### src/rtl/wb_retire_unit.sv
// wb_retire_unit: in-order dual-retire writeback buffer; accepts out-of-order completions by slot tag
// and drives two register-file write ports strictly in program order.
module wb_retire_unit #(
  parameter int DATA_W = 64,
  parameter int DEPTH  = 8,
  localparam int TAG_W = $clog2(DEPTH),
  localparam int OW    = TAG_W + 1
) (
  input  logic              clk,
  input  logic              rst_n,
  input  logic              flush,
  input  logic [1:0]        alloc_req,
  output logic              alloc_ready,
  output logic [TAG_W-1:0]  alloc_tag0,
  output logic [TAG_W-1:0]  alloc_tag1,
  input  logic              comp_valid1,
  input  logic [TAG_W-1:0]  comp_tag1,
  input  logic              comp_wr1,
  input  logic [4:0]        comp_rd1,
  input  logic [DATA_W-1:0] comp_data1,
  input  logic              comp_valid2,
  input  logic [TAG_W-1:0]  comp_tag2,
  input  logic              comp_wr2,
  input  logic [4:0]        comp_rd2,
  input  logic [DATA_W-1:0] comp_data2,
  output logic              wen1,
  output logic              wen2,
  output logic [4:0]        rd_addr1,
  output logic [4:0]        rd_addr2,
  output logic [DATA_W-1:0] write_data1,
  output logic [DATA_W-1:0] write_data2,
  output logic [1:0]        retire_cnt,
  output logic              empty
);
  logic [TAG_W-1:0]  head, tail, h1;
  logic [OW-1:0]     occ;
  logic [DEPTH-1:0]  busy, done, wr;
  logic [4:0]        rd [DEPTH];
  logic [DATA_W-1:0] data [DEPTH];
  logic              r0, r1, same, w1, w2;
  logic [1:0]        grant, rcnt;
  assign h1          = head + TAG_W'(1);
  assign alloc_ready = occ <= OW'(DEPTH - 2);
  assign alloc_tag0  = tail;
  assign alloc_tag1  = tail + TAG_W'(1);
  assign empty       = occ == '0;
  assign grant       = (alloc_ready && alloc_req != 2'd3) ? alloc_req : 2'd0;
  assign r0          = busy[head] & done[head];
  assign r1          = r0 & busy[h1] & done[h1];
  assign rcnt        = {r1, r0 & ~r1};
  // Same-destination pair: only the younger write survives
  assign same        = r1 & wr[head] & wr[h1] & (rd[head] == rd[h1]);
  assign w1          = r0 & wr[head] & (|rd[head]) & ~same;
  assign w2          = r1 & wr[h1] & (|rd[h1]);
  always_ff @(posedge clk or negedge rst_n) begin
    if (!rst_n) begin
      head <= '0;
      tail <= '0;
      occ <= '0;
      busy <= '0;
      done <= '0;
      wr <= '0;
      for (int i = 0; i < DEPTH; i++) begin
        rd[i] <= '0;
        data[i] <= '0;
      end
      wen1 <= 1'b0;
      wen2 <= 1'b0;
      rd_addr1 <= '0;
      rd_addr2 <= '0;
      write_data1 <= '0;
      write_data2 <= '0;
      retire_cnt <= '0;
    end else if (flush) begin
      head <= '0;
      tail <= '0;
      occ <= '0;
      busy <= '0;
      done <= '0;
      wen1 <= 1'b0;
      wen2 <= 1'b0;
      rd_addr1 <= '0;
      rd_addr2 <= '0;
      write_data1 <= '0;
      write_data2 <= '0;
      retire_cnt <= '0;
    end else begin
      // Lane 2 first so lane 1 overrides it on a shared tag
      if (comp_valid2 && busy[comp_tag2]) begin
        done[comp_tag2] <= 1'b1;
        wr[comp_tag2] <= comp_wr2;
        rd[comp_tag2] <= comp_rd2;
        data[comp_tag2] <= comp_data2;
      end
      if (comp_valid1 && busy[comp_tag1]) begin
        done[comp_tag1] <= 1'b1;
        wr[comp_tag1] <= comp_wr1;
        rd[comp_tag1] <= comp_rd1;
        data[comp_tag1] <= comp_data1;
      end
      if (r0) begin
        busy[head] <= 1'b0;
        done[head] <= 1'b0;
      end
      if (r1) begin
        busy[h1] <= 1'b0;
        done[h1] <= 1'b0;
      end
      if (grant != 2'd0) begin
        busy[tail] <= 1'b1;
        done[tail] <= 1'b0;
      end
      if (grant == 2'd2) begin
        busy[alloc_tag1] <= 1'b1;
        done[alloc_tag1] <= 1'b0;
      end
      head <= head + TAG_W'(rcnt);
      tail <= tail + TAG_W'(grant);
      occ <= occ + OW'(grant) - OW'(rcnt);
      wen1 <= w1;
      wen2 <= w2;
      rd_addr1 <= r0 ? rd[head] : 5'd0;
      rd_addr2 <= r1 ? rd[h1] : 5'd0;
      write_data1 <= r0 ? data[head] : '0;
      write_data2 <= r1 ? data[h1] : '0;
      retire_cnt <= rcnt;
    end
  end
endmodule

### config.mk
export PLATFORM = ihp-sg13g2
export DESIGN_NAME = wb_retire_unit
export DESIGN_NICKNAME = d
export VERILOG_FILES = /design/src/rtl/wb_retire_unit.sv
export SDC_FILE = /design/constraint.sdc
export NUM_CORES = 2
export LEC_CHECK = 0
export BUFFER_PORTS_ARGS = -buffer_cell sg13g2_buf_4
export CORE_MARGIN = 35
export CORE_UTILIZATION = 61
export CTS_CLUSTER_DIAMETER = 100
export DETAILED_ROUTE_END_ITERATION = 6
export HOLD_SLACK_MARGIN = 0.05
export PLACE_DENSITY = 0.83
export SYNTH_ARGS = -nofsm -noshare
export SYNTH_HDL_FRONTEND = slang
export SYNTH_SLANG_ARGS = --single-unit
### constraint.sdc
create_clock -name clk -period 2 [get_ports clk]
set_clock_uncertainty 0.1 [all_clocks]
set_input_delay 0.1 -clock clk [delete_from_list [all_inputs] [get_ports clk]]
set_output_delay 0.1 -clock clk [all_outputs]
set_load 0.02 [all_outputs]
==> qor.txt <==
Final Core Density - 0.722
Routed vias - 41356
Hold Path Sink - alloc_tag0[1]$_DFF_PN0_
Chip Height - 426 um
IO Count - 303
# diodes - 0
Row cnt - 93
# nets final - 5722
Reg2reg path depth - 11
CTS H-tree depth - 4
Syn nets - 4934
Synth area leader - dfrbpq_1
#FFs+latches synth - 728
1st-iter DRT viols - 4359
Worst hold stages - 6
Clk sinks - 728
RSZ-0062 raised after global routing - yes
Placed Area - 82200 um2
Skew-Pair Late Insertion Delay - 0.35 ns
CTS buffer count - 109
Largest net degree at the start of global routing - 17
Tap Count - 0
Sequential area share after synthesis - 0.462
TritonCTS clock tree - built
Rel. slew slack - 0.822
Final count of hold timing violations - 0
Kind of critical path - in2reg
Final worst path period share - 1.01
Failing checks - fanout limit, setup timing
Initial Util - 0.618
Ys Warns - 1
Routed WL - 219000 um
Final setup viols - 4
Reg2reg setup slack - 0.03 ns
Clk slew on worst S/H paths - 0.03 ns
R2r endpoint - data[105]$_DFFE_PN0N_
Post-Syn Area - 77200 um2
Worst path arrival time - 2.14 ns
Setup crit start kind - input port
Area of all placed cells without fillers - 90100 um2
Synth top area share - 0.462
P&R area growth vs syn - 16.8%
HP Class - in2reg
DRC viols - 0
DIE AREA - 181000 um2
Most instantiated cells after synthesis - dfrbpq_1, o21ai_1, nand2b_1
Unique cell type count in the Yosys netlist - 36
Count leader, synth - dfrbpq_1
Hold path start - alloc_req[0]
DIE WIDTH - 426 um
Crit. End Element - flip-flop
Antenna-violating nets left - 0
Top FF cell, synth - dfrbpq_1
Leak pwr - 2940 nW
Sum Neg Setup Slack - -0.0383 ns
DP HPWL - 160000 um
Fmax - 494 MHz
RR Startpoint - busy[7]$_DFF_PN0_
Syn_area_per_cell - 16.1 um2
Routed vias/inst - 7.42
VDD IR-drop max - 22.6 mV
DRT Pass-1 Iters - 5
Ratio of cells with drive above 1 in the final layout - 0.114
GRT Total Usage - 0.150
Synth top area cells - dfrbpq_1, o21ai_1, mux4_1
Worst slew pin tran - 0.447 ns
Max Root-Sink Buffers - 3
Initial antenna violation count - 1
Gr ovfl total - 0
CP Max Fanout - 8
First-pass GRT wire length - 317000 um
WP data required - 2.11 ns
I/O Buffers - 302
Pwr per Cell Area - 478 nW/um2
Tmin final - 2.02 ns
Routability cong. - 0.541
Pins Over Slew Limit - 0
Routed WL per cell - 39.3 um
Cells after synthesis - 4781
Vias in the first global route - 38984
Worst Setup Slack, final - -0.0240 ns
Status - finished, violations left
Root Driver - buf_16
Floorplan core area - 125000 um2
Max Cap Viol - 0
Max-fanout violation count - 1
==> worst max path at each step <==
| stage | start | endpoint | slack, ns | cells after the start |
|---|---|---|---|---|
| 6_report | comp_tag2[2] | data[105]$_DFFE_PN0N_ | -0.02 | 12 |
| 5_1_grt | head[2]$_DFF_PN0_ | write_data1[2]$_DFF_PN0_ | -0.02 | 6 |
| 4_1_cts | busy[1]$_DFF_PN0_ | data[502]$_DFFE_PN0N_ | 0.03 | 10 |
| 3_5_place_dp | head[2]$_DFF_PN0_ | write_data2[60]$_DFF_PN0_ | -0.18 | 8 |
| 3_3_place_gp | comp_tag1[0] | data[322]$_DFFE_PN0N_ | -0.12 | 11 |
| 2_1_floorplan | head[2]$_DFF_PN0_ | occ[3]$_DFF_PN0_ | 0.31 | 10 |
==> power breakdown <==
part / total, W / internal, W / switching [W]
clock network: 0.0128 / 0.00827 / 0.00451
logic: 0.00571 / 0.00282 / 0.00289
registers: 0.0245 / 0.0232 / 0.00134
==> worst max-delay path, stage by stage <==
cell           delay (ns)
dlygate4sd3_1        0.40
buf_4                0.12
nand2b_1             0.12
mux4_1               0.25
a21oi_2              0.15
buf_1                0.10
nand2_1              0.08
nand2_1              0.10
nand2_1              0.10
buf_2                0.19
buf_1                0.25
a22oi_1              0.15
==> cells in the final DEF (no fill, tap or decap), types with 15 or more instances in the layout <==
master         instances
nor3_1                15
or2_1                148
a21oi_1              422
nand2_1              149
buf_1                601
mux2_1                91
buf_4                324
inv_1                362
nand2b_1             485
a22oi_1              372
nor2b_1               31
buf_16               115
dfrbpq_1             728
o21ai_1              678
mux4_1               159
buf_8                 31
and2_1               101
nor2_1               387
xnor2_1               15
dlygate4sd3_1        149
buf_2                144
==> registers in the layout, summed over array words and instances (netlist names) <==
signal	flops
alloc_tag0	3
busy	8
data	512
done	8
head	3
occ	4
rd	40
rd_addr1	5
rd_addr2	5
retire_cnt	2
wen1	1
wen2	1
wr	8
write_data1	64
write_data2	64
==> through the flow <==
stage / hold slack, ns / power (W) / setup slack (ns) / cells
2_1_floorplan: 0.0970 / 0.0280 / 0.305 / 4781
3_3_place_gp: 0.179 / 0.0295 / -0.123 / 5292
3_5_place_dp: 0.183 / 0.0298 / -0.181 / 5292
4_1_cts: 0.0651 / 0.0427 / 0.0282 / 5561
5_1_grt: 0.0930 / 0.0441 / -0.0184 / 5573
6_report: 0.126 / 0.0430 / -0.0240 / 5573
==> area by class of cell <==
type / count / area (um2)
clock buffer: 114 / 5170
clock inverter: 1 / 7.26
fill: 5235 / 34800
inverter: 364 / 1990
multi-input combinational: 3116 / 33700
sequential: 728 / 35700
timing repair buffer: 1250 / 13600
==> logic make-up after synthesis <==
kind of cell	share of synthesized area
flops	0.462
mux	0.100
xor+xnor	0.00339
buf+inv	0.102
simple gates	0.149
compound gates	0.184
==> metal layers <==
metal	up-vias	GRT usage	wire (um)
Metal3	3260	0.232	94400
Metal2	19407	0.363	98700
Metal1	18553	-	-
Metal4	136	0.0178	24600
Metal5	-	0.000444	1160
==> timing repair <==
item,in CTS,in global routing
resized for setup,1,49
setup endpoints to repair,117,249
pin swaps,1,4
gates cloned,0,0
endpoints found under the hold margin,570,0
setup buffers,4,13
hold buffers,150,0
(Power assumes the default switching activity.)
